$ cat config.mk
export PLATFORM = asap7
export DESIGN_NAME = cdb_arbiter
export DESIGN_NICKNAME = d
export VERILOG_FILES = /design/src/rtl/cdb_arbiter_pkg.sv /design/src/rtl/cdb_arbiter_rr_pick.sv /design/src/rtl/cdb_arbiter.sv
export SDC_FILE = /design/constraint.sdc
export NUM_CORES = 1
export LEC_CHECK = 0
export BUFFER_PORTS_ARGS = -buffer_cell BUFx2_ASAP7_75t_R
export CAP_MARGIN = 20
export CORE_AREA = 1.5 1.5 10.1 10.3
export CORNER = BC
export CTS_BUF_LIST = BUFx8_ASAP7_75t_R
export DETAILED_ROUTE_END_ITERATION = 12
export DIE_AREA = 0 0 11.6 11.8
export GPL_TIMING_DRIVEN = 0
export PLACE_DENSITY = 0.94
export SLEW_MARGIN = 10
export SYNTH_ARGS = -nofsm -noshare
export SYNTH_HDL_FRONTEND = slang
export SYNTH_SLANG_ARGS = --single-unit
$ cat constraint.sdc
# times in ps, capacitances in fF
create_clock -name clk -period 220 [get_ports clk]
set_input_delay 22 -clock clk [delete_from_list [all_inputs] [get_ports clk]]
set_output_delay 22 -clock clk [all_outputs]
set_load 1 [all_outputs]
$ cat src/rtl/cdb_arbiter_pkg.sv
// Shared definitions for the common-data-bus arbiter: ROB tag width, CDB payload
// struct and the round-robin pointer wrap helper.
package cdb_arbiter_pkg;

  localparam int ROB_WIDTH  = 6;
  localparam int DATA_WIDTH = 32;

  typedef struct packed {
    logic                  valid;
    logic [ROB_WIDTH-1:0]  tag;
    logic [DATA_WIDTH-1:0] data;
  } cdb_t;

  // Successor of idx modulo n, written as an explicit wrap so non-power-of-two n works.
  function automatic int unsigned rr_next(input int unsigned idx, input int unsigned n);
    if (idx == n - 32'd1) begin
      return 32'd0;
    end else begin
      return idx + 32'd1;
    end
  endfunction

endpackage

$ cat src/rtl/cdb_arbiter_rr_pick.sv
// Combinational round-robin search: first set bit of valid at or after ptr,
// wrapping modulo N_REQ. Shared with the issue stage.
module rr_pick #(
  parameter int N_REQ = 4
) (
  input  logic [N_REQ-1:0]         valid,
  input  logic [$clog2(N_REQ)-1:0] ptr,
  output logic                     any,
  output logic [$clog2(N_REQ)-1:0] idx
);

  localparam int PTR_W = $clog2(N_REQ);

  logic [PTR_W:0]   raw_s;
  logic [PTR_W:0]   sum_s;
  logic [PTR_W-1:0] cand_s;
  logic             hit_s;

  // Scan N_REQ candidates starting at ptr; the first valid one is latched into idx.
  always_comb begin
    any    = 1'b0;
    idx    = '0;
    raw_s  = '0;
    sum_s  = '0;
    cand_s = '0;
    hit_s  = 1'b0;
    for (int k = 0; k < N_REQ; k++) begin
      raw_s  = {1'b0, ptr} + (PTR_W+1)'(k);
      sum_s  = (raw_s >= (PTR_W+1)'(N_REQ)) ? (raw_s - (PTR_W+1)'(N_REQ)) : raw_s;
      cand_s = sum_s[PTR_W-1:0];
      hit_s  = !any && valid[cand_s];
      idx    = hit_s ? cand_s : idx;
      any    = any | hit_s;
    end
  end

endmodule

$ cat src/rtl/cdb_arbiter.sv
// Round-robin arbiter for one common data bus: grants one requesting unit per
// cycle and broadcasts its ROB tag and registered result one cycle later.
module cdb_arbiter
  import cdb_arbiter_pkg::*;
#(
  parameter int N_REQ = 4
) (
  input  logic                  clk,
  input  logic                  reset,
  input  logic                  failure,
  input  logic [N_REQ-1:0]      req_valid,
  output logic [N_REQ-1:0]      req_ready,
  input  logic [ROB_WIDTH-1:0]  tag    [N_REQ],
  input  logic [DATA_WIDTH-1:0] result [N_REQ],
  output cdb_t                  cdb
);

  localparam int PTR_W = $clog2(N_REQ);

  logic [PTR_W-1:0]     rr_ptr_q,    rr_ptr_d;
  logic                 grant_v_q,   grant_v_d;
  logic [PTR_W-1:0]     grant_idx_q, grant_idx_d;
  logic [ROB_WIDTH-1:0] grant_tag_q, grant_tag_d;

  logic             pick_any_s;
  logic [PTR_W-1:0] pick_idx_s;
  logic             grant_s;

  rr_pick #(.N_REQ(N_REQ)) u_rr_pick (
    .valid (req_valid),
    .ptr   (rr_ptr_q),
    .any   (pick_any_s),
    .idx   (pick_idx_s)
  );

  // A flush or reset in this cycle suppresses the handshake so no unit drops a result.
  assign grant_s = pick_any_s && !failure && !reset;

  // One-hot ready toward the winning unit.
  always_comb begin
    req_ready = '0;
    if (grant_s) begin
      req_ready[pick_idx_s] = 1'b1;
    end else begin
      req_ready = '0;
    end
  end

  // Next-state: pointer advances past the winner; tag/idx hold when nothing is granted.
  always_comb begin
    rr_ptr_d    = rr_ptr_q;
    grant_v_d   = 1'b0;
    grant_idx_d = grant_idx_q;
    grant_tag_d = grant_tag_q;
    if (grant_s) begin
      rr_ptr_d    = PTR_W'(rr_next(32'(pick_idx_s), 32'(N_REQ)));
      grant_v_d   = 1'b1;
      grant_idx_d = pick_idx_s;
      grant_tag_d = tag[pick_idx_s];
    end else begin
      grant_v_d = 1'b0;
    end
  end

  // Grant state registers with synchronous reset.
  always_ff @(posedge clk) begin
    if (reset) begin
      rr_ptr_q    <= '0;
      grant_v_q   <= 1'b0;
      grant_idx_q <= '0;
      grant_tag_q <= '0;
    end else begin
      rr_ptr_q    <= rr_ptr_d;
      grant_v_q   <= grant_v_d;
      grant_idx_q <= grant_idx_d;
      grant_tag_q <= grant_tag_d;
    end
  end

  // Broadcast; idle cycles select result[0] so data never floats to X.
  always_comb begin
    cdb.valid = grant_v_q;
    cdb.tag   = grant_tag_q;
    if (grant_v_q) begin
      cdb.data = result[grant_idx_q];
    end else begin
      cdb.data = result[0];
    end
  end

endmodule
Word level (Yosys, flattened, before mapping)
Index checks and enable logic that the tools add are counted.

Register bits: 11. Bits of input ports: 159. Output and inout bits: 43. Word-level logic and storage cells: 69.

$add $sub $neg: 8. $lt $le $gt $ge: 12. Equal/unequal tests: 1. Multiplexer cells: 28. Bitwise gates (word level): 5. Reduce and logical (&&, ||, !) cells: 11.

Operators with widths (count): two-way mux 32 bit (3); binary-select mux 32 bit (select 2 bit) (1); two-way mux 2 bit (9); >= comparator 3 bit, second input constant (5); < comparator 2 x 3 -> 1 bit, second input constant (5); binary-select mux 6 bit (select 2 bit) (1); two-way mux 6 bit (2); binary-select mux 1 bit (select 2 bit) (4); subtractor 2 x 1 -> 2 bit, second input constant (4); adder 2 x 2 -> 3 bit, second input constant (2); logical AND 1 bit (6); two-way mux 1 bit (6); NOT 2 -> 3 bit (2); zero test 1 bit (5); two-way mux 4 bit (1); adder 2 x 1 -> 3 bit, second input constant (1); >= comparator 2 x 3 -> 1 bit, second input constant (1); OR 1 bit (3); adder 2 x 1 -> 2 bit, second input constant (1); demux 1 bit (select 2 bit) (1); == test 2 bit, second input constant (1); >= comparator 2 x 1 -> 1 bit, second input constant (1).

Depth between registers and ports, before layout
Gate-level depths: netlist of the first run.

Word-level depth: 18. Mapped depth: 8. Depth with buffers taken out: 5.

Cells and area by module
From an unflattened synthesis of the first run, not the netlist that was laid out.

Cell total of the unflattened synthesis: 244. Area total of the unflattened synthesis: 30.239 um^2.

Modules (own cells, without submodules): cdb_arbiter (times used 1, cells each 229, area each 28.839 um^2, seq. area each 3.208 um^2); rr_pick (times used 1, cells each 15, area each 1.400 um^2, seq. area each 0.000 um^2).

Worst setup path after synthesis of the first run
Ideal clock, no wire load.

Kind: register to register. Start: reg rr_ptr_q[1]. End: reg grant_tag_q[1]. Arrival: 179.9 ps. Data required time: 210.8 ps. Slack: 30.9 ps. Cell stages (with the launch flop): 7. Cell sequence: DFFHQNx1 -> INVx1 -> OA211x2 -> BUFx3 -> OA211x2 -> AO21x1 -> AO221x1.

Longest elaborated chain between the ends: 17.

Ends and longest elaborated chain: start: declaration (line cdb_arbiter.sv:20) `logic [PTR_W-1:0] rr_ptr_q, rr_ptr_d;`; start signal: assignment (line cdb_arbiter.sv:73) `rr_ptr_q <= rr_ptr_d;`; adder 2 x 1 -> 3 bit (tied with other cells) (line cdb_arbiter_rr_pick.sv:28) `raw_s = {1'b0, ptr} + (PTR_W+1)'(k);`; >= comparator 3 bit (tied with other cells) (line cdb_arbiter_rr_pick.sv:29) `sum_s = (raw_s >= (PTR_W+1)'(N_REQ)) ? (raw_s - (PTR_W+1)'(N_REQ)) : raw_s;`; two-way mux 2 bit / binary-select mux 1 bit (select 2 bit) (equally long branches) (line cdb_arbiter_rr_pick.sv:29, cdb_arbiter_rr_pick.sv:31); binary-select mux 1 bit (select 2 bit) / two-way mux 1 bit (equally long branches) (line cdb_arbiter_rr_pick.sv:31) `hit_s = !any && valid[cand_s];`; two-way mux 1 bit (not written as such) / zero test 1 bit (equally long branches) (line cdb_arbiter_rr_pick.sv:31); logical AND 1 bit (line cdb_arbiter_rr_pick.sv:31); OR 1 bit (line cdb_arbiter_rr_pick.sv:33) `any = any | hit_s;`; zero test 1 bit (line cdb_arbiter_rr_pick.sv:31); logical AND 1 bit (line cdb_arbiter_rr_pick.sv:31); OR 1 bit (line cdb_arbiter_rr_pick.sv:33); zero test 1 bit (line cdb_arbiter_rr_pick.sv:31); logical AND 1 bit (line cdb_arbiter_rr_pick.sv:31); two-way mux 2 bit (line cdb_arbiter_rr_pick.sv:32) `idx = hit_s ? cand_s : idx;`; NOT 2 -> 3 bit (not written as such) (line cdb_arbiter.sv:59) `grant_tag_d = tag[pick_idx_s];`; binary-select mux 6 bit (select 2 bit) (line cdb_arbiter.sv:59); two-way mux 6 bit (not written as such) (2 in series) (line cdb_arbiter.sv:59); end signal: assignment (line cdb_arbiter.sv:76) `grant_tag_q <= grant_tag_d;`; end: declaration (line cdb_arbiter.sv:23) `logic [ROB_WIDTH-1:0] grant_tag_q, grant_tag_d;`.

Several ways; a longest one is shown, not always the timed one. The select of a mux whose other input is x is not followed. A chain may end at the register's enable or synchronous reset.

==> results.tsv, run 1 <==
stage	metric	value	unit
run_status	outcome	finished with violations	
run_status	failing checks	negative setup slack	
final_layout	ratio of cells with drive above 1 in the final layout	71.7	%
sta	max-slew violations	0	
route	Detailed Route WL	1.17	mm
sta	setup ws final	-3.75	ps
yosys	post-synthesis cell type count	30	
final_layout	Synth-to-Final Area Change	59.2	%
sta	Final Hold Fails	0	
yosys	Compound-Gate Fraction of Synth Area	60.5	%
final_layout	most common cell after layout, fill and taps aside	BUFx2	
grt	vias in the first global route	3572	
yosys	synthesized net count	431	
route	via density per instance	6.84	
yosys	simple-gate area share of the yosys netlist	17.6	%
floorplanning	DIE WIDTH	11.6	µm
pwr	Pleak	32.3	nW
sta	Slew headroom	87.2	%
route	Detail Route Antenna Nets	0	
critical_path	Critical Path RT	198	ps
grt	gr usage total	9.74	%
yosys	Synth area leaders	OA211x2 19%, AO22x1 14%, AO21x1 13%	
cts	CTS Buffer Depth	2	
yosys	Seq/Total Area, Yosys	10.6	%
cts	total clock sinks	11	
placement	Final HPWL DP	1.03	mm
sta	Worst Tran Pin Value	40.9	ps
final_layout	fin util	64.9	%
yosys	adder-cell share of the synthesized area	0	%
cts	Worst-path clk slew	9	ps
yosys	xor/xnor cell area share of the yosys netlist	0.530	%
route	drt wl/cell	2.16	µm
sta	Setup Skew	0.714	ps
sta	TNS Setup	-47.5	ps
critical_path	crit-path leading delay family	compound AO/OA/AOI/OAI gates	
sta	final count of negative-setup-slack endpoints	25	
final_layout	final instance area	48.1	µm²
cts	Inserted Clock Buffers	3	
sta	WHS	5.27	ps
sta	Fmax	4470	MHz
yosys	area leader, netlist	OA211x2	
placement	placed inst area	46.6	µm²
placement	port bufs	199	
floorplanning	# rows	32	
critical_path	Setup CP Type	reg2out	
pwr	VDD IR max	3510	µV
yosys	synth warn	1	
grt	first-pass GRT wire length	1.75	mm
critical_path	Crit-path slowest cell	DFFHQNx2	
grt	pin count of the biggest net entering global routing	11	
yosys	Synth Cell Area	30.2	µm²
critical_path	worst path buffer plus inverter count	3	
placement	RePlAce Congestion	0.581	
final_layout	final-layout fill cell count	381	
job	MaxCap Viol Count	0	
cts	cell at the root of the clock tree	BUFx8	
sta	RSZ-0062 raised after global routing	true	
final_layout	fin nets	640	
critical_path	WP data arrival	202	ps
route	DRC Markers	0	
critical_path	CP max FO	10	
floorplanning	I/O Pins	202	
cts	Skew-Pair Late Insertion Delay	32	ps
yosys	largest family of logic cells by synthesized area	compound AO/OA/AOI/OAI gates	
critical_path	startpoint types	flip-flop	
yosys	Synth top area share	18.9	%
route	via count	3720	
sta	post-route clock period utilization	102	%
floorplanning	core footprint	74.2	µm²
placement	pre-CTS WS	14.5	ps
critical_path	CP dominant cell by count	BUFx6f	
cts	CTS tree	built	
yosys	register bit total from synthesis	11	
cts	H-tree depth	1	
route	DRT iter0 DRCs	109	
yosys	Post-Synthesis Cells	272	
floorplanning	Die Y-Extent	11.8	µm
critical_path	CP Cell Sequence	BUFx6f -> BUFx6f -> OR2x2 -> OA211x2 -> AO21x1 -> AO22x1 -> BUFx2	
final_layout	n_diodes	0	
critical_path	Max stage delay on crit path	43	ps
floorplanning	Starting Density	40.8	%
critical_path	CP endpoint kind	primary output	
yosys	Mapped Avg Cell Area	0.111	µm²
floorplanning	Total Die Area	137	µm²
sta	Final min period	224	ps
route	Pre-Repair DR Iteration Count	4	
cts	CTS Hold Bufs	0	
hold_path	Worst Hold Class	in2reg	
final_layout	most frequent cells in the layout	212 x BUFx2, 49 x OA211x2, 44 x AO21x1	
critical_path	internal reg-to-reg setup slack	35	ps
grt	total gr overflow	0	
pwr	PwrDens	10500	nW/µm²
synth_stat cells:
master and number:
AND3x1 13, NAND2x1 3, NOR2x2 1, AOI22x1 2, INVx1 16, AO21x1 45, NAND2x2 1, OA211x2 49
AND2x2 5, AO211x2 5, OR2x2 33, OAI21x1 2, NOR2x1 1, AOI21x1 4, AO32x1 1, OA21x2 7
AO22x1 32, BUFx12f 1, BUFx3 1, AOI211x1 1, BUFx6f 3, AND4x1 1, XNOR2x2 1, OR4x1 1
AO221x1 4, OAI22x1 2, AOI221x1 2, BUFx2 23, DFFHQNx1 11, INVx5 1
sequential cells by signal (all words and copies together), names as in the netlist:
signal and count:
grant_tag_q 6, grant_idx_q 2, grant_v_q 1, rr_ptr_q 2
worst reg2reg max path, stage by stage, from the launching register on:
cell,delay [ps]
DFFHQNx1,34
BUFx2,24
NAND2x1,11
OA211x2,27
BUFx2,21
OA211x2,24
OA211x2,23
OA21x2,17
cell type report:
class	count	area (µm²)	area share (%)
Buffer	27	2.67	5.54
Clock buffer	3	0.525	1.09
Clock inverter	1	0.0437	0.0909
Inverter	17	0.846	1.76
Multi-Input combinational cell	216	23.8	49.5
Sequential cell	11	3.24	6.72
Tap cell	64	1.87	3.88
Timing Repair Buffer	205	15.1	31.4
repair_timing:
action,in CTS,in global routing
gates resized for setup,18,5
endpoints found under the setup margin,34,34
gates cloned,1,0
setup buffers,3,2
pin swaps,0,0
logic make-up (layout without fill, tap and decap cells):
group | Yosys count | in the layout
AO/OA/AOI/OAI | 156 | 156
AND/OR/NAND/NOR | 59 | 59
buffers and inverters | 45 | 253
flip-flops | 11 | 11
XOR/XNOR | 1 | 1
per-stage QoR:
stage | std cells | total power, mW
floorplan | 272 | 0.297
global placement | 535 | 0.404
detailed placement | 535 | 0.408
CTS | 543 | 0.505
global route | 544 | 0.524
finish | 544 | 0.507
power breakdown:
group | total (mW) | internal [mW] | switching, mW
sequential | 0.0975 | 0.0915 | 0.00608
clock | 0.0900 | 0.0625 | 0.0274
combinational | 0.320 | 0.188 | 0.131
total | 0.507 | 0.342 | 0.165
layer usage:
layer / routed length, µm / GRT usage, % / vias up
M5: 125 / 5.55 / 0
M4: 212 / 4.22 / 96
M7: 0 / 0 / -
M2: 354 / 20.0 / 1817
M3: 481 / 18.2 / 343
M1: - / - / 1464
M6: 0 / 0 / 0
path summary, 6_finish.rpt:
kind,start,to,depth (start not counted)
setup reg to reg,rr_ptr_q[0],grant_tag_q[0],7
hold / removal,reset,grant_idx_q[1],2
hold reg to reg,grant_idx_q[0],grant_idx_q[0],2
setup / recovery,grant_idx_q[1],cdb[26],7
Note: power is estimated with default switching activity, not from simulation.
==> inputs of run 2 (changes only) <==
RECOVER_POWER = 100   (was default)
==> results.tsv, run 2 (synthesis results as in run 1) <==
stage	metric	value	unit	change
pwr	Pleak	31.9	nW	was 32.3 nW
critical_path	Reg-to-Reg End	grant_tag_q[0]		unchanged
final_layout	max FFs per register	6		unchanged
final_layout	Largest regs	grant_tag_q x6, grant_idx_q x2, rr_ptr_q x2		unchanged
placement	placed inst area	46.6	µm²	unchanged
critical_path	startpoint types	flip-flop		unchanged
route	via count	3722		was 3720
grt	pin count of the biggest net entering global routing	11		unchanged
floorplanning	DIE WIDTH	11.6	µm	unchanged
final_layout	n_diodes	0		unchanged
sta	final count of negative-setup-slack endpoints	24		was 25
critical_path	WP data arrival	202	ps	about the same
pwr	VDD IR max	3510	µV	about the same
critical_path	CP endpoint kind	primary output		unchanged
sta	Fmax	4470	MHz	about the same
sta	RSZ-0062 raised after global routing	true		unchanged
sta	Slew headroom	77.1	%	was 87.2%
grt	first-pass GRT wire length	1.75	mm	unchanged
cts	CTS Buffer Depth	2		unchanged
sta	setup ws final	-3.71	ps	was -3.75 ps
critical_path	Critical Path RT	198	ps	about the same
route	DRC Markers	0		unchanged
route	via density per instance	6.84		about the same
cts	CTS Hold Bufs	0		unchanged
critical_path	Setup crit end	cdb[26]		unchanged
cts	Skew-Pair Late Insertion Delay	32	ps	about the same
cts	total clock sinks	11		unchanged
critical_path	RR Startpoint	rr_ptr_q[1]		was rr_ptr_q[0]
final_layout	largest register by flop count	grant_tag_q		unchanged
final_layout	ratio of cells with drive above 1 in the final layout	71.0	%	was 71.7%
sta	Setup Skew	0.665	ps	was 0.714 ps
critical_path	CP max FO	10		unchanged
route	drt wl/cell	2.16	µm	unchanged
critical_path	Worst Setup SP	grant_idx_q[1]		unchanged
route	Pre-Repair DR Iteration Count	4		unchanged
route	DRT iter0 DRCs	120		was 109
grt	vias in the first global route	3572		unchanged
placement	Final HPWL DP	1.03	mm	unchanged
cts	Inserted Clock Buffers	3		unchanged
cts	cell at the root of the clock tree	BUFx8		unchanged
floorplanning	Starting Density	40.8	%	unchanged
sta	post-route clock period utilization	102	%	about the same
run_status	outcome	finished with violations		unchanged
sta	Final min period	224	ps	about the same
floorplanning	Total Die Area	137	µm²	unchanged
placement	RePlAce Congestion	0.581		unchanged
floorplanning	I/O Pins	202		unchanged
sta	max-slew violations	0		unchanged
critical_path	internal reg-to-reg setup slack	28	ps	was 35 ps
cts	H-tree depth	1		unchanged
floorplanning	core footprint	74.2	µm²	unchanged
run_status	failing checks	negative setup slack		unchanged
final_layout	final instance area	48.0	µm²	was 48.1 µm²
final_layout	Synth-to-Final Area Change	58.6	%	was 59.2%
grt	total gr overflow	0		unchanged
final_layout	most common cell after layout, fill and taps aside	BUFx2		unchanged
hold_path	Worst Hold Class	in2reg		unchanged
pwr	PwrDens	10500	nW/µm²	about the same
route	Detailed Route WL	1.17	mm	unchanged
floorplanning	Die Y-Extent	11.8	µm	unchanged
cts	CTS tree	built		unchanged
sta	Final Hold Fails	0		unchanged
cts	Worst-path clk slew	9	ps	about the same
placement	pre-CTS WS	14.5	ps	unchanged
grt	gr usage total	9.74	%	unchanged
floorplanning	# rows	32		unchanged
job	MaxCap Viol Count	0		unchanged
critical_path	R2R depth	6		was 7
placement	port bufs	199		unchanged
route	Detail Route Antenna Nets	0		unchanged
critical_path	Setup CP Type	reg2out		unchanged
final_layout	fin nets	640		unchanged
final_layout	most frequent cells in the layout	214 x BUFx2, 49 x OA211x2, 45 x AO21x1		was 212 x BUFx2, 49 x OA211x2, 44 x AO21x1
sta	Worst Tran Pin Value	73.4	ps	was 40.9 ps
run 2: cell count changes in the layout (fill, tap and decap cells not counted):
cell / previous run / this run
BUFx3: 12 / 11
DFFHQNx2: 2 / 1
AO21x2: 1 / 0
BUFx2: 212 / 214
NAND2x2: 2 / 1
DFFHQNx1: 9 / 10
AO21x1: 44 / 45
BUFx6f: 7 / 6
NAND2x1: 2 / 3
run 2: what timing repair did:
action	4_1_cts	5_1_grt
setup endpoints to repair	34	34
setup buffers	3	2
resized for setup	18	5
gates cloned	1	0
endpoints found under the hold margin	0	0
run 2: area by class of cell:
| cell class | instances | area, µm² |
|---|---|---|
| fillers | 385 | 26.2 |
| multi-input cells | 216 | 23.8 |
| repair buffers | 205 | 15.1 |
| flip-flops and latches | 11 | 3.22 |
| plain buffers | 27 | 2.58 |
| well taps | 64 | 1.87 |
| inverters | 17 | 0.846 |
| clock buffers | 3 | 0.525 |
| clock inverters | 1 | 0.0437 |
run 2: per-layer routing:
metal	up-vias	global-route usage [%]	wire length, µm
M7	-	0	0
M6	0	0	0
M5	0	5.55	125
M4	96	4.22	214
M3	353	18.2	480
M2	1809	20.0	354
M1	1464	-	-
run 2: where the power goes:
group | switching (mW) | leakage, nW | internal (mW)
Sequential | 0.00608 | 1.83 | 0.0911
Combinational | 0.131 | 29.6 | 0.187
Clock | 0.0276 | 0.473 | 0.0625
run 2: worst min path at each step:
stage | end | start | cells past startpoint | slack, ps
after floorplan | grant_idx_q[1] | reset | 1 | 18
after detailed placement | grant_idx_q[1] | reset | 2 | 38
after CTS | grant_idx_q[1] | reset | 2 | 5
after global placement | grant_idx_q[1] | reset | 2 | 37
after global routing | grant_idx_q[1] | reset | 2 | 6
final | grant_idx_q[1] | reset | 2 | 5
run 2: stage by stage:
step                hold WS (ps)  util (%)  power, mW  TNS [ps]  std cells
floorplan                   18.3         -      0.297         0        272
global route                5.83      64.7      0.523      -181        544
global placement            37.3      62.8      0.404         0        535
CTS                         5.50      64.6      0.505     -33.0        543
detailed placement          38.0      62.8      0.408         0        535
finish                      5.42      64.7      0.506     -46.0        544
run 2: critical path: stages (launching register included):
cell      delay [ps]
DFFHQNx2          43
BUFx6f            18
BUFx6f            16
OR2x2             17
OA211x2           25
AO21x1            16
AO22x1            19
BUFx2             14
==> inputs of run 3 (changes only) <==
==> constraint.sdc (replaced) <==
# times in ps, capacitances in fF
create_clock -name clk -period 220 [get_ports clk]
set_input_delay 11 -clock clk [delete_from_list [all_inputs] [get_ports clk]]
set_output_delay 11 -clock clk [all_outputs]
set_load 1 [all_outputs]
==> results.tsv, run 3 (synthesis results as in run 1) <==
stage	metric	value	unit	change
grt	pin count of the biggest net entering global routing	11		unchanged
critical_path	RR Startpoint	rr_ptr_q[1]		unchanged
sta	max-slew violations	0		unchanged
cts	cell at the root of the clock tree	BUFx8		unchanged
sta	final count of negative-setup-slack endpoints	0		was 24
route	drt wl/cell	2.14	µm	was 2.16 µm
hold_path	min-delay src	tag[10]		was reset
final_layout	most frequent cells in the layout	223 x BUFx2, 49 x OA211x2, 45 x AO21x1		was 214 x BUFx2, 49 x OA211x2, 45 x AO21x1
route	Detail Route Antenna Nets	0		unchanged
critical_path	Max stage delay on crit path	52	ps	was 43 ps
final_layout	ratio of cells with drive above 1 in the final layout	70.4	%	was 71.0%
critical_path	CP max FO	10		unchanged
sta	post-route clock period utilization	98.8	%	was 102%
hold_path	WHS Path Cells	3		was 2
final_layout	Synth-to-Final Area Change	56.2	%	was 58.6%
pwr	PwrDens	10500	nW/µm²	about the same
final_layout	Largest regs	grant_tag_q x6, grant_idx_q x2, rr_ptr_q x2		unchanged
cts	Inserted Clock Buffers	3		unchanged
critical_path	WP data arrival	206	ps	was 202 ps
floorplanning	Die Y-Extent	11.8	µm	unchanged
run_status	outcome	finished, final reports clean		was finished with violations
placement	placed inst area	46.6	µm²	unchanged
sta	Fmax	4600	MHz	was 4470 MHz
critical_path	Reg-to-Reg End	grant_tag_q[0]		unchanged
final_layout	max FFs per register	6		unchanged
final_layout	final-layout fill cell count	388		was 385
sta	Final min period	217	ps	was 224 ps
route	DRC Markers	0		unchanged
cts	total clock sinks	11		unchanged
final_layout	most common cell after layout, fill and taps aside	BUFx2		unchanged
cts	Worst-path clk slew	9	ps	about the same
route	via density per instance	6.88		was 6.84
cts	H-tree depth	1		unchanged
sta	setup ws final	2.70	ps	was -3.71 ps
grt	gr usage total	9.65	%	was 9.74%
sta	RSZ-0062 raised after global routing	true		unchanged
hold_path	Worst Hold Class	in2reg		unchanged
grt	total gr overflow	0		unchanged
placement	pre-CTS WS	14.5	ps	unchanged
grt	vias in the first global route	3550		was 3572
floorplanning	Total Die Area	137	µm²	unchanged
final_layout	fin nets	636		was 640
cts	CTS tree	built		unchanged
critical_path	Critical Path RT	209	ps	was 198 ps
critical_path	CP Cell Sequence	BUFx2 -> OR2x2 -> OA211x2 -> AO21x1 -> AO22x1 -> BUFx2		was BUFx6f -> BUFx6f -> OR2x2 -> OA211x2 -> AO21x1 -> AO22x1 -> BUFx2
cts	CTS Buffer Depth	2		unchanged
critical_path	internal reg-to-reg setup slack	22	ps	was 28 ps
critical_path	CP endpoint kind	primary output		unchanged
final_layout	n_diodes	0		unchanged
critical_path	startpoint types	flip-flop		unchanged
final_layout	largest register by flop count	grant_tag_q		unchanged
sta	WHS	0.991	ps	was 5.42 ps
grt	first-pass GRT wire length	1.74	mm	was 1.75 mm
route	Pre-Repair DR Iteration Count	4		unchanged
critical_path	Crit-path slowest cell	DFFHQNx2		unchanged
cts	Skew-Pair Late Insertion Delay	32	ps	about the same
floorplanning	core footprint	74.2	µm²	unchanged
route	via count	3716		was 3722
job	MaxCap Viol Count	0		unchanged
sta	Setup Skew	0.660	ps	was 0.665 ps
floorplanning	# rows	32		unchanged
sta	Worst Tran Pin Value	73.0	ps	was 73.4 ps
hold_path	hold path endpoint	grant_tag_q[4]		was grant_idx_q[1]
placement	Final HPWL DP	1.03	mm	unchanged
pwr	VDD IR max	3430	µV	was 3510 µV
pwr	power after layout	497	µW	was 506 µW
sta	Slew headroom	77.2	%	was 77.1%
route	DRT iter0 DRCs	113		was 120
critical_path	Setup CP Type	reg2out		unchanged
final_layout	fin util	63.7	%	was 64.7%
floorplanning	DIE WIDTH	11.6	µm	unchanged
final_layout	final instance area	47.2	µm²	was 48.0 µm²
placement	RePlAce Congestion	0.581		unchanged
route	Detailed Route WL	1.15	mm	was 1.17 mm
critical_path	CP dominant cell by count	BUFx2		was BUFx6f
sta	Final Hold Fails	0		unchanged
placement	port bufs	199		unchanged
critical_path	R2R depth	6		unchanged
pwr	Pleak	30.5	nW	was 31.9 nW
floorplanning	Starting Density	40.8	%	unchanged
floorplanning	I/O Pins	202		unchanged
-- run 3: cell type report --
cell class	count	area, µm²	area share (%)
Timing Repair Buffer	200	14.6	30.9
Inverter	17	0.816	1.73
Clock buffer	3	0.525	1.11
Sequential cell	11	3.22	6.82
Multi-Input combinational cell	216	23.7	50.2
Tap cell	64	1.87	3.95
Clock inverter	1	0.0437	0.0926
Buffer	28	2.46	5.22
-- run 3: worst max-delay path by stage --
stage	slack (ps)	cells after the start	end	from
global route	-2	6	cdb[16]	grant_idx_q[1]
CTS	3	6	cdb[9]	grant_idx_q[1]
floorplan	31	6	grant_tag_q[1]	rr_ptr_q[1]
global placement	17	6	grant_tag_q[0]	rr_ptr_q[1]
detailed placement	14	6	grant_tag_q[0]	rr_ptr_q[1]
finish	3	6	cdb[14]	grant_idx_q[1]
-- run 3: per-layer routing --
| metal | vias up | GRT usage, % | wire length [µm] | share of wire, % |
|---|---|---|---|---|
| M4 | 94 | 4.17 | 211 | 18 |
| M3 | 353 | 18.1 | 470 | 41 |
| M1 | 1456 | - | - | - |
| M2 | 1813 | 19.9 | 352 | 31 |
| M7 | - | 0 | 0 | 0 |
| M5 | 0 | 5.37 | 119 | 10 |
| M6 | 0 | 0 | 0 | 0 |
-- run 3: report_power, final --
part | internal, mW | total [mW] | leakage, nW | switching, mW
Sequential | 0.0911 | 0.0984 | 1.83 | 0.00731
Combinational | 0.181 | 0.309 | 28.2 | 0.127
Clock | 0.0625 | 0.0901 | 0.473 | 0.0275
-- run 3: worst max-delay path, delay by kind of cell, from the launching register on --
family / cells / cell delay, ps
simple gates: 1 / 19
buf+inv: 2 / 43
compound gates: 3 / 59
flops: 1 / 52
-- run 3: timing repair --
item / 4_1_cts / 5_1_grt
gates resized for setup: 2 / 2
pin swaps: 0 / 0
setup buffers: 0 / 0
setup endpoints to repair: 12 / 21
hold buffers: 1 / 0
endpoints found under the hold margin: 1 / 0
-- run 3: through the flow --
step / cells / setup TNS, ps
3_3_place_gp: 535 / 0
6_report: 540 / 0
4_1_cts: 540 / 0
3_5_place_dp: 535 / 0
5_1_grt: 540 / -17.8
2_1_floorplan: 272 / 0
